<file path="src/rtl/serial_bin_to_bcd_if.sv">
// Handshake bundle between the conversion controller and the BCD converter.
// The controller drives load/bin; the converter returns bcd/busy/done.
interface serial_bin_to_bcd_if #(
    parameter int WIDTH  = 12,
    parameter int DIGITS = 4
);
    logic                  load;
    logic [WIDTH-1:0]      bin;
    logic [4*DIGITS-1:0]   bcd;
    logic                  busy;
    logic                  done;

    modport master (
        output load,
        output bin,
        input  bcd,
        input  busy,
        input  done
    );

    modport slave (
        input  load,
        input  bin,
        output bcd,
        output busy,
        output done
    );
endinterface

</file>
<file path="src/rtl/serial_bin_to_bcd.sv">
// Serial double-dabble binary-to-BCD converter, one bit per clock.
// Accepts a load in IDLE or DONE; result is held in bcd until the next conversion.
module serial_bin_to_bcd #(
    parameter int WIDTH  = 12,
    parameter int DIGITS = 4
) (
    input  logic                clk,
    input  logic                rst,
    serial_bin_to_bcd_if.slave  io
);
    localparam int BW = 4 * DIGITS;
    localparam int CW = (WIDTH > 1) ? $clog2(WIDTH) : 1;
    localparam logic [CW-1:0] CNT_LAST = CW'(WIDTH - 1);

    typedef enum logic [1:0] {
        S_IDLE = 2'd0,
        S_CONV = 2'd1,
        S_DONE = 2'd2
    } state_e;

    state_e            state_q, state_d;
    logic [WIDTH-1:0]  sh_q, sh_d;
    logic [BW-1:0]     scr_q, scr_d;
    logic [CW-1:0]     cnt_q, cnt_d;
    logic [BW-1:0]     bcd_q, bcd_d;

    logic [BW-1:0]       adj;
    logic [BW+WIDTH-1:0] shifted;

    // Add-3 correction on every digit before it is doubled by the shift
    always_comb begin
        adj = '0;
        for (int i = 0; i < DIGITS; i++) begin
            adj[4*i +: 4] = (scr_q[4*i +: 4] >= 4'd5)
                          ? scr_q[4*i +: 4] + 4'd3
                          : scr_q[4*i +: 4];
        end
    end

    assign shifted = {adj, sh_q} << 1;

    always_comb begin
        state_d = state_q;
        sh_d    = sh_q;
        scr_d   = scr_q;
        cnt_d   = cnt_q;
        bcd_d   = bcd_q;
        unique case (state_q)
            S_IDLE, S_DONE: begin
                if (io.load) begin
                    sh_d    = io.bin;
                    scr_d   = '0;
                    cnt_d   = '0;
                    state_d = S_CONV;
                end else begin
                    state_d = S_IDLE;
                end
            end
            S_CONV: begin
                sh_d  = shifted[WIDTH-1:0];
                scr_d = shifted[WIDTH +: BW];
                cnt_d = cnt_q + 1'b1;
                if (cnt_q == CNT_LAST) begin
                    bcd_d   = shifted[WIDTH +: BW];
                    state_d = S_DONE;
                end
            end
            default: state_d = S_IDLE;
        endcase
    end

    always_ff @(posedge clk) begin
        if (rst) begin
            state_q <= S_IDLE;
            sh_q    <= '0;
            scr_q   <= '0;
            cnt_q   <= '0;
            bcd_q   <= '0;
        end else begin
            state_q <= state_d;
            sh_q    <= sh_d;
            scr_q   <= scr_d;
            cnt_q   <= cnt_d;
            bcd_q   <= bcd_d;
        end
    end

    assign io.bcd  = bcd_q;
    assign io.busy = (state_q == S_CONV);
    assign io.done = (state_q == S_DONE);

endmodule

</file>
<file path="src/flat_wrapper.sv">
// flat-port wrapper written by rule: the top's interface ports become plain ports
module serial_bin_to_bcd_flat 
#(
    parameter int WIDTH  = 12,
    parameter int DIGITS = 4
)
  (clk, rst, io_load, io_bin, io_bcd, io_busy, io_done);
  serial_bin_to_bcd_if #(.WIDTH(WIDTH), .DIGITS(DIGITS)) io_i ();
  input  logic clk;
  input  logic rst;
  input wire logic [$bits(io_i.load)-1:0] io_load;
  input wire logic [$bits(io_i.bin)-1:0] io_bin;
  output wire logic [$bits(io_i.bcd)-1:0] io_bcd;
  output wire logic [$bits(io_i.busy)-1:0] io_busy;
  output wire logic [$bits(io_i.done)-1:0] io_done;
  assign io_i.load = io_load;
  assign io_i.bin = io_bin;
  assign io_bcd = io_i.bcd;
  assign io_busy = io_i.busy;
  assign io_done = io_i.done;
  serial_bin_to_bcd #(.WIDTH(WIDTH), .DIGITS(DIGITS)) u_core (.clk(clk), .rst(rst), .io(io_i));
endmodule
</file>
<file path="config.mk">
export PLATFORM = asap7
export DESIGN_NAME = serial_bin_to_bcd_flat
export DESIGN_NICKNAME = d
export VERILOG_FILES = /design/src/rtl/serial_bin_to_bcd_if.sv /design/src/rtl/serial_bin_to_bcd.sv /design/src/flat_wrapper.sv
export SDC_FILE = /design/constraint.sdc
export NUM_CORES = 1
export LEC_CHECK = 0
export ABC_CLOCK_PERIOD_IN_PS = 195
export BUFFER_PORTS_ARGS = -buffer_cell BUFx4_ASAP7_75t_R
export CAP_MARGIN = 20
export CORE_AREA = 2.5 2.5 11.6 11.8
export CORNER = BC
export CTS_CLUSTER_DIAMETER = 10
export DETAILED_ROUTE_END_ITERATION = 7
export DIE_AREA = 0 0 14.1 14.3
export SETUP_SLACK_MARGIN = 40.0
export SLEW_MARGIN = 10
export SYNTH_ARGS = -nofsm -noshare
export SYNTH_HDL_FRONTEND = slang
export SYNTH_SLANG_ARGS = --single-unit
</file>
<file path="constraint.sdc">
# times in ps, capacitances in fF
create_clock -name clk -period 195 [get_ports clk]
set_clock_uncertainty 20 [all_clocks]
set_input_delay 39 -clock clk [delete_from_list [all_inputs] [get_ports clk]]
set_output_delay 39 -clock clk [all_outputs]
set_load 3 [all_outputs]
</file>
Word-level counts from Yosys, hierarchy flattened
Cells that the tools add are included.

Add/subtract/negate cells: 5. Order comparisons: 4. Equal/unequal tests: 5. Muxes and demuxes: 13. Reduce and logical (&&, ||, !) cells: 5.

Operators with widths (count): $pmux W16 S2 (1); $pmux W12 S2 (1); $ge A4 B3 Y1 const B (4); $mux W16 (1); $mux W4 (4); $add A4 B2 Y4 const B (3); $mux W12 (1); $pmux W4 S2 (1); $add A4 B1 Y4 const B (1); $eq A4 B4 Y1 const B (1); $pmux W2 S2 (1); $reduce_and A2 Y1 (2); $add A3 B2 Y3 const B (1); $mux W3 (1); $eq A2 B1 Y1 const B (1); $eq A2 B2 Y1 const B (1); $logic_not A2 Y1 (1); $mux W2 (1); $ne A2 B1 Y1 const B (1); $ne A2 B2 Y1 const B (1); $reduce_bool A2 Y1 (1); $reduce_or A2 Y1 (1); $mux W1 (1).

Register bits after elaboration: 50. Bits of input ports: 15. Output and inout port bits: 18. Word-level logic and storage cells: 37.

Longest topological paths before layout
Gate-level depths: netlist of run 1.

Depth after elaboration: 4. Mapped depth: 6. Depth with buffers taken out: 5.

Worst setup path before layout of run 1
No wires, ideal clock.

Kind: reg2reg. From: reg u_core.cnt_q[0]. To: reg u_core.bcd_q[0] (netlist: u_core.io.bcd[0]). Setup time: 10.2 ps. Data arrival time: 155.5 ps. Data required time: 164.8 ps. Slack: 9.3 ps. Stages on the path, launching flop included: 6. Buffers on the path: 1. Clock period less this slack: 185.7 ps. Cell sequence: DFFHQNx1 > NOR2x2 > AND5x2 > BUFx6f > NAND2x1 > OA211x2.

Word-level cells in the longest chain between the ends: 2.

Ends and longest elaborated chain: start, declared (line serial_bin_to_bcd.sv:24) `logic [CW-1:0] cnt_q, cnt_d;`; start signal, assigned (line serial_bin_to_bcd.sv:83) `cnt_q <= cnt_d;`; $eq A4 B4 Y1 (line serial_bin_to_bcd.sv:63) `if (cnt_q == CNT_LAST) begin`; $reduce_and A2 Y1 (no source line); end signal, assigned (line serial_bin_to_bcd.sv:78) `bcd_q <= '0;`; end signal, assigned (line serial_bin_to_bcd.sv:84) `bcd_q <= bcd_d;`; end, declared (line serial_bin_to_bcd.sv:25) `logic [BW-1:0] bcd_q, bcd_d;`.

Every way passes these cells. A chain may end at the register's enable or synchronous reset.

Worst setup path after layout of run 1
From: reg u_core.state_q[0]. To: out io_done.

Word-level cells in the longest chain between the ends: 1.

Ends and longest elaborated chain: start, declared (line serial_bin_to_bcd.sv:21) `state_e state_q, state_d;`; start signal, assigned (line serial_bin_to_bcd.sv:80) `state_q <= state_d;`; $eq A2 B2 Y1 (line serial_bin_to_bcd.sv:90) `assign io.done = (state_q == S_DONE);`; end, declared (line flat_wrapper.sv:15) `output wire logic [$bits(io_i.done)-1:0] io_done;`.

Every way passes these cells.

==> metrics.txt, run 1 <==
# TYPE chip_impl_metric gauge
chip_impl_info{name="status",value="complete, but fails checks"} 1
chip_impl_info{name="failing_checks",value="setup timing"} 1
chip_impl_metric{name="setup_violations",unit=""} 9
chip_impl_info{name="worst_hold_path_type",value="in -> reg"} 1
chip_impl_info{name="timing.rr.start",value="u_core.state_q[0]"} 1
chip_impl_metric{name="synth_cell_types",unit=""} 27
chip_impl_metric{name="post_drt_wl_per_cell",unit="um"} 1.812
chip_impl_metric{name="nNetsFinal",unit=""} 373
chip_impl_metric{name="yosysWarningCount",unit=""} 1
chip_impl_metric{name="fill_cells",unit=""} 441
chip_impl_metric{name="ir_drop",unit="mV"} 5.769
chip_impl_metric{name="floorplan.die_area",unit="um^2"} 201.6
chip_impl_metric{name="worst_ep_arrival_time",unit="ps"} 143
chip_impl_metric{name="grt_pass1_wl",unit="um"} 1210
chip_impl_metric{name="ys_seq_area_share",unit="%"} 40.63
chip_impl_info{name="worstSetupEndpointType",value="output port"} 1
chip_impl_info{name="mostFrequentLayoutCell",value="DFFHQNx1_ASAP7_75t_R"} 1
chip_impl_metric{name="grtUsageTotal",unit="%"} 4.553
chip_impl_metric{name="place_hpwl",unit="um"} 469.4
chip_impl_metric{name="cts-root-to-sink-buffers",unit=""} 2
chip_impl_metric{name="wl_m4",unit="um"} 89
chip_impl_metric{name="sw_ratio",unit="%"} 25.66
chip_impl_metric{name="route.m3.wl",unit="um"} 368
chip_impl_metric{name="gp_routability_congestion",unit=""} 0.5313
chip_impl_metric{name="overall_die_height",unit="um"} 14.30
chip_impl_metric{name="hold_viol_final",unit=""} 0
chip_impl_metric{name="first_global_vias",unit=""} 2401
chip_impl_metric{name="final_critical_path_setup_slack",unit="ps"} -6.738
chip_impl_metric{name="p_clk_share",unit="%"} 31.6
chip_impl_metric{name="regToRegSetupSlack",unit="ps"} -4
chip_impl_metric{name="total_non_filler_cell_area_in_the_finished_layout",unit="um^2"} 48.10
chip_impl_metric{name="critical_path.max_fanout",unit=""} 5
chip_impl_metric{name="power_frac_seq",unit="%"} 52.5
chip_impl_metric{name="clock_sink_count",unit=""} 50
chip_impl_metric{name="synthCells",unit=""} 282
chip_impl_info{name="cts.root.buffer_cell",value="BUFx2_ASAP7_75t_R"} 1
chip_impl_metric{name="worstPathRequired",unit="ps"} 136
chip_impl_metric{name="synth_seq_cells",unit=""} 50
chip_impl_metric{name="post_synthesis_mean_instance_area",unit="um^2"} 0.1272
chip_impl_info{name="synth.top_cells.by_area",value="DFFHQNx1_ASAP7_75t_R, INVx1_ASAP7_75t_R, AO21x1_ASAP7_75t_R, NAND2x1_ASAP7_75t_R, NOR2x1_ASAP7_75t_R"} 1
chip_impl_metric{name="clk-insertion-delay-late",unit="ps"} 44
chip_impl_metric{name="synth.net_count",unit=""} 297
chip_impl_info{name="crit_start",value="u_core.state_q[0]"} 1
chip_impl_metric{name="pin_count",unit=""} 33
chip_impl_metric{name="worst_slew_margin_rel",unit="%"} 77.20
chip_impl_metric{name="floorplan.initialDensity",unit="%"} 44.66
chip_impl_metric{name="syn2layout_area_growth",unit="%"} 34.05
chip_impl_metric{name="power_leakage",unit="uW"} 0.03427
chip_impl_metric{name="pin_count_of_the_biggest_net_entering_global_routing",unit=""} 25
chip_impl_metric{name="max-cap-violations",unit=""} 0
chip_impl_metric{name="m2_length",unit="um"} 301
chip_impl_metric{name="grt-ovfl-total",unit=""} 0
chip_impl_info{name="post-synth-top-area-cell",value="DFFHQNx1_ASAP7_75t_R"} 1
chip_impl_metric{name="fin_util",unit="%"} 59.86
chip_impl_metric{name="fp.dieW",unit="um"} 14.10
chip_impl_metric{name="floorplan.core_area",unit="um^2"} 80.35
chip_impl_metric{name="post_synth_arst_share",unit="%"} 0
chip_impl_metric{name="worst_hold_path.num_cells",unit=""} 4
chip_impl_metric{name="cts_clock_pin_slew_for_the_worst_setup_and_hold_paths",unit="ps"} 36
chip_impl_metric{name="first_pass_iters",unit=""} 4
chip_impl_metric{name="layout-drive-gt1-share",unit="%"} 47.35
chip_impl_metric{name="synth.top_cell.area_share",unit="%"} 40.63
chip_impl_info{name="dr.max_layer_used",value="M5"} 1
chip_impl_info{name="rr_endpoint",value="u_core.sh_q[0]"} 1
chip_impl_metric{name="clock_tree.htree_level_count",unit=""} 2
chip_impl_info{name="tritoncts",value="built"} 1
chip_impl_metric{name="port_buffers",unit=""} 32
chip_impl_metric{name="cts-buffers-inserted",unit=""} 5
chip_impl_metric{name="fmax",unit="MHz"} 4957
chip_impl_info{name="hold-path-endpoint",value="u_core.sh_q[0]"} 1
chip_impl_metric{name="vias_per_cell",unit=""} 6.259
chip_impl_info{name="timing.hold.worst.start",value="io_bin[0]"} 1
chip_impl_info{name="most_used_cells_in_the_layout_excluding_fill_and_tap_cells",value="DFFHQNx1_ASAP7_75t_R, INVx1_ASAP7_75t_R, BUFx3_ASAP7_75t_R, AO21x1_ASAP7_75t_R, BUFx6f_ASAP7_75t_R"} 1
chip_impl_info{name="grt_setup_unrepaired",value="yes"} 1
chip_impl_metric{name="share_comb_of_total_power",unit="%"} 15.9
chip_impl_metric{name="postRouteWirelength",unit="um"} 770
chip_impl_metric{name="vias",unit=""} 2660
chip_impl_info{name="worstSetupPathType",value="reg -> out"} 1
chip_impl_metric{name="dpl_cell_area",unit="um^2"} 40.85
chip_impl_info{name="worstSetupStartpointType",value="flop"} 1
chip_impl_metric{name="net_switching_component_of_the_power",unit="uW"} 198.3
chip_impl_info{name="yosys_most_used_dff",value="DFFHQNx1_ASAP7_75t_R"} 1
chip_impl_metric{name="worst_pin_slew",unit="ps"} 72.97
chip_impl_metric{name="period_minus_slack",unit="ps"} 201.7
chip_impl_metric{name="detail_route.iter0.violations",unit=""} 61
chip_impl_metric{name="num_rows",unit=""} 33
chip_impl_metric{name="worstRegToRegCells",unit=""} 8
chip_impl_metric{name="finalCritPeriodShare",unit="%"} 103.5
chip_impl_metric{name="drtAntennaViolNets",unit=""} 0
chip_impl_metric{name="power.internal",unit="uW"} 574.5
chip_impl_metric{name="fin_worst_hold_slack",unit="ps"} 2.365
chip_impl_metric{name="slew_viol_final",unit=""} 0
chip_impl_metric{name="power_density",unit="nW/um^2"} 16070
chip_impl_metric{name="n_antenna_cell",unit=""} 0
chip_impl_metric{name="synthesized_area",unit="um^2"} 35.88
chip_impl_metric{name="detail_route.drc_violations",unit=""} 0
[metal layers]
| layer | up-vias | track usage, % |
|---|---|---|
| M7 | - | 0 |
| M6 | 0 | 0 |
| M5 | 0 | 0.8806 |
| M4 | 21 | 2.335 |
| M3 | 129 | 8.947 |
| M2 | 1411 | 9.922 |
| M1 | 1099 | - |
[how the worst max path moves through the flow]
| stage | to | slack [ps] | cells after the start |
|---|---|---|---|
| 2_1_floorplan | u_core.io.bcd[0] | 13 | 5 |
| 3_3_place_gp | u_core.sh_q[0] | 13 | 6 |
| 3_5_place_dp | u_core.sh_q[0] | 13 | 6 |
| 4_1_cts | io_done | -8 | 4 |
| 5_1_grt | io_done | -13 | 4 |
| 6_report | io_done | -7 | 4 |
[state kept, by name (all words and copies together) (netlist names)]
signal / count
u_core.scr_q: 16
u_core.io.bcd: 16
u_core.state_q: 2
u_core.cnt_q: 4
u_core.sh_q: 12
[per-stage QoR]
stage	std cells	TNS, ps	setup slack, ps	power, uW
floorplan	282	0	12.74	483.8
global placement	375	0	13.47	499.1
detailed placement	375	0	13.47	498.8
CTS	411	-14.79	-8.154	752.7
global route	425	-85.03	-12.84	791.2
finish	425	-20.90	-6.738	772.9
[synthesized netlist by cell type (5+ instances only)]
| cell type | count |
|---|---|
| OR2x2_ASAP7_75t_R | 8 |
| OR3x1_ASAP7_75t_R | 5 |
| BUFx2_ASAP7_75t_R | 9 |
| AO32x1_ASAP7_75t_R | 14 |
| AOI21x1_ASAP7_75t_R | 9 |
| OA21x2_ASAP7_75t_R | 13 |
| AO21x1_ASAP7_75t_R | 21 |
| DFFHQNx1_ASAP7_75t_R | 50 |
| OAI22x1_ASAP7_75t_R | 6 |
| OA211x2_ASAP7_75t_R | 10 |
| BUFx3_ASAP7_75t_R | 6 |
| AOI211x1_ASAP7_75t_R | 8 |
| AND3x1_ASAP7_75t_R | 13 |
| AND2x2_ASAP7_75t_R | 11 |
| INVx1_ASAP7_75t_R | 43 |
| NOR2x1_ASAP7_75t_R | 20 |
| NAND2x1_ASAP7_75t_R | 21 |
[cells by family (layout without fill, tap and decap cells)]
group / Yosys count / count (layout) / synth area share, %
compound gates: 85 / 85 / 27.31
simple gates: 82 / 82 / 20.97
buf+inv: 61 / 138 / 9.305
flops: 50 / 50 / 40.63
xor+xnor: 4 / 4 / 1.788
[final cells by class]
cell class	instances	area, um^2	share of cell area, %
clock buffers	7	0.8748	1.819
inverters	45	2.027	4.213
flip-flops and latches	50	14.61	30.37
clock inverters	1	0.07290	0.1516
well taps	66	1.925	4.001
repair buffers	85	9.404	19.55
multi-input cells	171	19.19	39.89
[timing repair]
action                                 in CTS  in global routing
hold buffers                                0                  1
resized for setup                          54                 21
setup buffers                              22                 11
cloned                                      6                  2
endpoints found under the hold margin       0                  1
setup endpoints to repair                  67                 67
pin swaps                                  10                 15
[critical path, stage by stage, from the launching register on]
cell	delay, ps
DFFHQNx1_ASAP7_75t_R	49
INVx3_ASAP7_75t_R	15
BUFx6f_ASAP7_75t_R	15
NOR2x2_ASAP7_75t_R	7
BUFx6f_ASAP7_75t_R	13
[power groups by stage]
stage / logic [uW] / clock network, uW / registers (uW)
after floorplan: 65.4 / 0 / 418
after CTS: 101 / 248 / 404
final: 123 / 245 / 406
after global placement: 80.0 / 0 / 419
after global routing: 128 / 257 / 406
after detailed placement: 79.9 / 0 / 419
No activity file was read; power rests on OpenSTA's default activity.
==> run 2: changes to the inputs <==
--- a/config.mk
+++ b/config.mk
@@ -14,6 +14,7 @@
 export DETAILED_ROUTE_END_ITERATION = 7
 export DIE_AREA = 0 0 14.1 14.3
 export SETUP_SLACK_MARGIN = 40.0
+export SKIP_LAST_GASP = 1
 export SLEW_MARGIN = 10
 export SYNTH_ARGS = -nofsm -noshare
 export SYNTH_HDL_FRONTEND = slang
==> run 2 against run 1 <==
Against the previous run: the flow still finishes with violations (setup timing); design area is 0.27% lower; combinational power barely moved; highest routed layer unchanged; routed wire length increased by 0.13%; fmax barely moved; flip-flop and latch count stayed put; cell count did not move; worst setup slack worse by 0.055 ps; via count shrank 0.30%.
==> metrics.txt, run 2 (same netlist as run 1, synthesis figures left out) <==
# TYPE chip_impl_metric gauge
chip_impl_metric{name="fp.dieW",unit="um"} 14.10
chip_impl_metric{name="power_leakage",unit="uW"} 0.03404
chip_impl_metric{name="worstPathRequired",unit="ps"} 136
chip_impl_info{name="hold-path-endpoint",value="u_core.sh_q[0]"} 1
chip_impl_metric{name="slew_viol_final",unit=""} 0
chip_impl_metric{name="setup_violations",unit=""} 10
chip_impl_metric{name="worst_ep_arrival_time",unit="ps"} 143
chip_impl_metric{name="critical_path.max_fanout",unit=""} 5
chip_impl_metric{name="detail_route.iter0.violations",unit=""} 63
chip_impl_metric{name="nNetsFinal",unit=""} 373
chip_impl_info{name="status",value="complete, but fails checks"} 1
chip_impl_metric{name="m2_length",unit="um"} 301
chip_impl_metric{name="power",unit="uW"} 773.1
chip_impl_metric{name="finalCritPeriodShare",unit="%"} 103.5
chip_impl_metric{name="grtUsageTotal",unit="%"} 4.550
chip_impl_metric{name="clk-insertion-delay-late",unit="ps"} 44
chip_impl_info{name="grt_setup_unrepaired",value="yes"} 1
chip_impl_info{name="failing_checks",value="setup timing"} 1
chip_impl_metric{name="ir_drop",unit="mV"} 5.771
chip_impl_info{name="critical_path.most_common_cell",value="BUFx6f_ASAP7_75t_R"} 1
chip_impl_info{name="worstSetupStartpointType",value="flop"} 1
chip_impl_metric{name="pin_count",unit=""} 33
chip_impl_metric{name="worst_hold_path.num_cells",unit=""} 4
chip_impl_metric{name="overall_die_height",unit="um"} 14.30
chip_impl_metric{name="regToRegSetupSlack",unit="ps"} -4
chip_impl_metric{name="worst_pin_slew",unit="ps"} 75.62
chip_impl_info{name="critical_path.slowest_cell",value="DFFHQNx1_ASAP7_75t_R"} 1
chip_impl_metric{name="route.m3.wl",unit="um"} 371
chip_impl_metric{name="post_drt_wl_per_cell",unit="um"} 1.814
chip_impl_metric{name="n_antenna_cell",unit=""} 0
chip_impl_metric{name="syn2layout_area_growth",unit="%"} 33.69
chip_impl_metric{name="power_density",unit="nW/um^2"} 16120
chip_impl_metric{name="worstRegToRegCells",unit=""} 8
chip_impl_metric{name="place_hpwl",unit="um"} 469.4
chip_impl_metric{name="fill_cells",unit=""} 439
chip_impl_metric{name="grt_pass1_wl",unit="um"} 1210
chip_impl_info{name="most_used_cells_in_the_layout_excluding_fill_and_tap_cells",value="DFFHQNx1_ASAP7_75t_R, INVx1_ASAP7_75t_R, BUFx3_ASAP7_75t_R, AO21x1_ASAP7_75t_R, BUFx6f_ASAP7_75t_R"} 1
chip_impl_metric{name="clock_tree.htree_level_count",unit=""} 2
chip_impl_metric{name="crit_path_max_incr_delay",unit="ps"} 49
chip_impl_metric{name="cts_clock_pin_slew_for_the_worst_setup_and_hold_paths",unit="ps"} 37
chip_impl_metric{name="fmax",unit="MHz"} 4956
chip_impl_metric{name="floorplan.core_area",unit="um^2"} 80.35
chip_impl_metric{name="vias",unit=""} 2652
chip_impl_metric{name="grt-ovfl-total",unit=""} 0
chip_impl_metric{name="final_critical_path_setup_slack",unit="ps"} -6.793
chip_impl_info{name="critical_path.cell_chain",value="INVx3 > BUFx6f > NOR2x2 > BUFx6f"} 1
chip_impl_metric{name="floorplan.initialDensity",unit="%"} 44.66
chip_impl_metric{name="first_global_vias",unit=""} 2401
chip_impl_metric{name="vias_per_cell",unit=""} 6.240
chip_impl_info{name="cts.root.buffer_cell",value="BUFx2_ASAP7_75t_R"} 1
chip_impl_metric{name="layout-drive-gt1-share",unit="%"} 46.80
chip_impl_metric{name="detail_route.drc_violations",unit=""} 0
chip_impl_metric{name="gp_routability_congestion",unit=""} 0.5313
chip_impl_metric{name="finish.cell_count_without_fillers",unit=""} 425
chip_impl_info{name="timing.rr.start",value="u_core.state_q[0]"} 1
chip_impl_metric{name="cts-buffers-inserted",unit=""} 5
chip_impl_metric{name="dp_cells",unit=""} 375
chip_impl_metric{name="max-cap-violations",unit=""} 0
chip_impl_info{name="mostFrequentLayoutCell",value="DFFHQNx1_ASAP7_75t_R"} 1
chip_impl_metric{name="pin_count_of_the_biggest_net_entering_global_routing",unit=""} 25
chip_impl_info{name="worstSetupPathType",value="reg -> out"} 1
chip_impl_metric{name="floorplan.die_area",unit="um^2"} 201.6
chip_impl_metric{name="cts-root-to-sink-buffers",unit=""} 2
chip_impl_metric{name="multiInputGateArea",unit="um^2"} 19.07
chip_impl_info{name="worst_hold_path_type",value="in -> reg"} 1
chip_impl_info{name="tritoncts",value="built"} 1
chip_impl_metric{name="num_rows",unit=""} 33
chip_impl_metric{name="first_pass_iters",unit=""} 4
chip_impl_metric{name="postRouteWirelength",unit="um"} 771
chip_impl_metric{name="hold_viol_final",unit=""} 0
chip_impl_metric{name="wl_m4",unit="um"} 87
chip_impl_metric{name="worst_slew_margin_rel",unit="%"} 76.37
chip_impl_metric{name="clock_sink_count",unit=""} 50
chip_impl_metric{name="drtAntennaViolNets",unit=""} 0
chip_impl_info{name="worstSetupEndpointType",value="output port"} 1
chip_impl_metric{name="period_minus_slack",unit="ps"} 201.8
chip_impl_info{name="rr_endpoint",value="u_core.sh_q[0]"} 1
chip_impl_metric{name="port_buffers",unit=""} 32
chip_impl_metric{name="ff_latch_area",unit="um^2"} 14.61
chip_impl_info{name="timing.hold.worst.start",value="io_bin[0]"} 1
## run 2: through the flow
| stage | cell area, um^2 | utilization (%) | worst slack [ps] | hold slack [ps] | TNS (ps) |
|---|---|---|---|---|---|
| finish | 47.97 | 59.70 | -6.793 | 2.233 | -23.12 |
| global route | 47.97 | 59.70 | -12.84 | 2.238 | -85.03 |
| CTS | 45.50 | 56.63 | -8.154 | 2.200 | -14.79 |
| detailed placement | 40.85 | 50.84 | 13.47 | 20.07 | 0 |
| global placement | 40.85 | 50.84 | 13.47 | 20.18 | 0 |
| floorplan | 36.16 | - | 12.74 | 19.07 | 0 |
## run 2: layout make-up
type / instances / area share [%]
Clock buffer: 7 / 1.824
Multi-Input combinational cell: 171 / 39.76
Clock inverter: 1 / 0.1520
Timing Repair Buffer: 85 / 19.57
Sequential cell: 50 / 30.46
Tap cell: 66 / 4.012
Inverter: 45 / 4.225
## run 2: per-layer routing
layer | global-route usage [%] | up-vias | part of all wire [%]
M7 | 0 | - | 0
M6 | 0 | 0 | 0
M5 | 0.8806 | 0 | 1.3
M4 | 2.335 | 21 | 11
M3 | 8.932 | 114 | 48
M2 | 9.922 | 1418 | 39
M1 | - | 1099 | -
## run 2: critical path, delay by kind of cell, from the launching register on
kind / cells / cell delay [ps]
flip-flops: 1 / 49
buffers and inverters: 3 / 43
AND/OR/NAND/NOR: 1 / 7
## run 2: worst max path at each step
| stage | start | end | slack, ps |
|---|---|---|---|
| floorplan | u_core.state_q[0] | u_core.io.bcd[0] | 13 |
| global placement | io_load | u_core.sh_q[0] | 13 |
| detailed placement | io_load | u_core.sh_q[0] | 13 |
| CTS | u_core.state_q[0] | io_done | -8 |
| global route | u_core.state_q[0] | io_done | -13 |
| finish | u_core.state_q[0] | io_done | -7 |
## run 2: timing repair
action | 4_1_cts | 5_1_grt
hold endpoints to repair | 0 | 1
gates cloned | 6 | 2
setup buffers | 22 | 11
endpoints found under the setup margin | 67 | 67
hold buffers | 0 | 1
pin swaps | 10 | 13
gates resized for setup | 53 | 19
## run 2: where the power goes
part           switching, uW  internal (uW)  total, uW
combinational           57.3           65.4        123
clock                    132            113        245
sequential              9.56            396        406
total                    199            575        773
==> run 3: changes to the inputs <==
--- a/config.mk
+++ b/config.mk
@@ -5,7 +5,7 @@
 export SDC_FILE = /design/constraint.sdc
 export NUM_CORES = 1
 export LEC_CHECK = 0
-export ABC_CLOCK_PERIOD_IN_PS = 195
+export ABC_CLOCK_PERIOD_IN_PS = 190
 export BUFFER_PORTS_ARGS = -buffer_cell BUFx4_ASAP7_75t_R
 export CAP_MARGIN = 20
 export CORE_AREA = 2.5 2.5 11.6 11.8
==> constraint.sdc (replaced) <==
# times in ps, capacitances in fF
create_clock -name clk -period 190 [get_ports clk]
set_clock_uncertainty 20 [all_clocks]
set_input_delay 38 -clock clk [delete_from_list [all_inputs] [get_ports clk]]
set_output_delay 38 -clock clk [all_outputs]
set_load 3 [all_outputs]
==> run 3 against run 2 <==
Against the previous run: the flow still finishes with violations (setup timing); sequential power is 2% higher; critical path depth stayed put; design area fell by 3.7%; global-route usage is 0.098 points lower; combinational power is 8% lower; count of clock-buffer cells in the layout stayed put; largest cell class unchanged; critical endpoint unchanged; largest power group unchanged; first-iteration DRC count fell by 24%.
==> metrics.txt, run 3 (same netlist as run 1, synthesis figures left out) <==
# TYPE chip_impl_metric gauge
chip_impl_metric{name="fp.dieW",unit="um"} 14.10
chip_impl_info{name="tritoncts",value="built"} 1
chip_impl_info{name="worstSetupPathType",value="reg -> out"} 1
chip_impl_info{name="failing_checks",value="setup timing"} 1
chip_impl_info{name="grt_setup_unrepaired",value="yes"} 1
chip_impl_info{name="critical_path.slowest_cell",value="DFFHQNx1_ASAP7_75t_R"} 1
chip_impl_metric{name="max-cap-violations",unit=""} 0
chip_impl_metric{name="post_drt_wl_per_cell",unit="um"} 1.801
chip_impl_metric{name="clock_tree.htree_level_count",unit=""} 2
chip_impl_metric{name="worst_pin_slew",unit="ps"} 41.37
chip_impl_metric{name="pin_count_of_the_biggest_net_entering_global_routing",unit=""} 25
chip_impl_metric{name="floorplan.initialDensity",unit="%"} 44.66
chip_impl_metric{name="detail_route.drc_violations",unit=""} 0
chip_impl_metric{name="first_global_vias",unit=""} 2397
chip_impl_info{name="cp_top_family",value="flip-flops"} 1
chip_impl_metric{name="wl_m4",unit="um"} 68
chip_impl_metric{name="worst_ep_arrival_time",unit="ps"} 141
chip_impl_metric{name="finalCritPeriodShare",unit="%"} 104.6
chip_impl_info{name="worstSetupStartpointType",value="flop"} 1
chip_impl_metric{name="pin_count",unit=""} 33
chip_impl_metric{name="fin_util",unit="%"} 57.47
chip_impl_metric{name="clock_sink_count",unit=""} 50
chip_impl_metric{name="m2_length",unit="um"} 296
chip_impl_metric{name="n_antenna_cell",unit=""} 0
chip_impl_metric{name="grt_pass1_wl",unit="um"} 1175
chip_impl_metric{name="clk-insertion-delay-late",unit="ps"} 41
chip_impl_metric{name="cp.buffers_inverters",unit=""} 3
chip_impl_metric{name="detail_route.iter0.violations",unit=""} 48
chip_impl_metric{name="cts_clock_pin_slew_for_the_worst_setup_and_hold_paths",unit="ps"} 31
chip_impl_info{name="cts.root.buffer_cell",value="BUFx2_ASAP7_75t_R"} 1
chip_impl_metric{name="fmax",unit="MHz"} 5032
chip_impl_metric{name="gp_routability_congestion",unit=""} 0.5418
chip_impl_metric{name="place_hpwl",unit="um"} 488.5
chip_impl_metric{name="floorplan.die_area",unit="um^2"} 201.6
chip_impl_info{name="critical_path.most_common_cell",value="BUFx6f_ASAP7_75t_R"} 1
chip_impl_metric{name="crit_path_max_incr_delay",unit="ps"} 49
chip_impl_metric{name="dp_cells",unit=""} 379
chip_impl_info{name="status",value="complete, but fails checks"} 1
chip_impl_metric{name="worst_slew_margin_rel",unit="%"} 87.07
chip_impl_info{name="timing.hold.worst.start",value="io_bin[0]"} 1
chip_impl_metric{name="power_leakage",unit="uW"} 0.03247
chip_impl_info{name="most_used_cells_in_the_layout_excluding_fill_and_tap_cells",value="DFFHQNx1_ASAP7_75t_R, INVx1_ASAP7_75t_R, BUFx3_ASAP7_75t_R, AO21x1_ASAP7_75t_R"} 1
chip_impl_info{name="worstSetupEndpointType",value="output port"} 1
chip_impl_metric{name="layout-drive-gt1-share",unit="%"} 41.60
chip_impl_metric{name="period_minus_slack",unit="ps"} 198.7
chip_impl_metric{name="critical_path.max_fanout",unit=""} 4
chip_impl_metric{name="vias_per_cell",unit=""} 6.161
chip_impl_metric{name="power_density",unit="nW/um^2"} 15070
chip_impl_info{name="critical_path.cell_chain",value="INVx3 > BUFx6f > NOR2x2 > BUFx6f"} 1
chip_impl_metric{name="vias",unit=""} 2569
chip_impl_metric{name="postRouteWirelength",unit="um"} 751
chip_impl_metric{name="finish.cell_count_without_fillers",unit=""} 417
chip_impl_metric{name="worstPathRequired",unit="ps"} 132
chip_impl_metric{name="power",unit="uW"} 695.8
chip_impl_info{name="worst_hold_path_type",value="in -> reg"} 1
chip_impl_metric{name="final_critical_path_setup_slack",unit="ps"} -8.739
chip_impl_metric{name="hold_viol_final",unit=""} 0
chip_impl_metric{name="dp_worst_setup_slack",unit="ps"} 12.68
chip_impl_metric{name="drtAntennaViolNets",unit=""} 0
chip_impl_metric{name="port_buffers",unit=""} 32
chip_impl_metric{name="nNetsFinal",unit=""} 366
chip_impl_metric{name="cts-root-to-sink-buffers",unit=""} 2
chip_impl_metric{name="setup_violations",unit=""} 13
chip_impl_info{name="crit_start",value="u_core.state_q[0]"} 1
chip_impl_metric{name="syn2layout_area_growth",unit="%"} 28.69
chip_impl_metric{name="slew_viol_final",unit=""} 0
chip_impl_info{name="mostFrequentLayoutCell",value="DFFHQNx1_ASAP7_75t_R"} 1
chip_impl_metric{name="overall_die_height",unit="um"} 14.30
chip_impl_info{name="timing.rr.start",value="u_core.state_q[0]"} 1
chip_impl_metric{name="ir_drop",unit="mV"} 3.932
chip_impl_metric{name="route.m3.wl",unit="um"} 373
chip_impl_metric{name="num_rows",unit=""} 33
chip_impl_metric{name="first_pass_iters",unit=""} 4
chip_impl_metric{name="grtUsageTotal",unit="%"} 4.452
chip_impl_metric{name="floorplan.core_area",unit="um^2"} 80.35
chip_impl_metric{name="cts-buffers-inserted",unit=""} 5
chip_impl_metric{name="grt-ovfl-total",unit=""} 0
chip_impl_info{name="dr.max_layer_used",value="M5"} 1
## run 3: stage by stage
stage               instance area [um^2]  hold WS [ps]  TNS [ps]
finish                             46.17         4.900    -45.71
global placement                   41.38         20.31         0
floorplan                          36.16         19.07         0
CTS                                44.85         4.049    -19.20
global route                       46.17         2.248    -139.4
detailed placement                 41.38         20.06         0
## run 3: final cells by class
type | instances | area, um^2
fill | 457 | 34.18
multi-input combinational | 171 | 18.28
sequential | 50 | 14.61
timing repair buffer | 78 | 8.821
inverter | 45 | 2.027
tap | 66 | 1.925
clock buffer | 7 | 0.5103
## run 3: worst min-delay path: stages
cell                 delay, ps
BUFx4_ASAP7_75t_R           15
INVx1_ASAP7_75t_R            6
OAI22x1_ASAP7_75t_R          6
AND2x2_ASAP7_75t_R          14
## run 3: timing repair
| action | in CTS | in global routing |
|---|---|---|
| hold buffers | 0 | 0 |
| pin swaps | 3 | 25 |
| resized for setup | 43 | 15 |
| setup buffers | 17 | 7 |
| endpoints found under the setup margin | 66 | 67 |
| gates cloned | 5 | 2 |
## run 3: layer usage
metal  vias to the layer above  track usage (%)
M3                          94            8.991
M5                           0            1.096
M4                          19            2.078
M2                        1372            9.382
M1                        1084                -
M7                           -                0
M6                           0                0
## run 3: power by group
group	total, uW	switching [uW]	internal [uW]	leakage (uW)
Clock	169	119	49.3	0.000304
Sequential	414	7.58	406	0.00830
Combinational	113	53.0	60.4	0.0239
## run 3: worst paths after layout
path,cells after the start,endpoint,slack (ps)
setup / recovery,4,io_done,-9
hold / removal,4,u_core.sh_q[0],5
setup reg to reg,7,u_core.io.bcd[13],-6
hold reg to reg,2,u_core.cnt_q[3],30
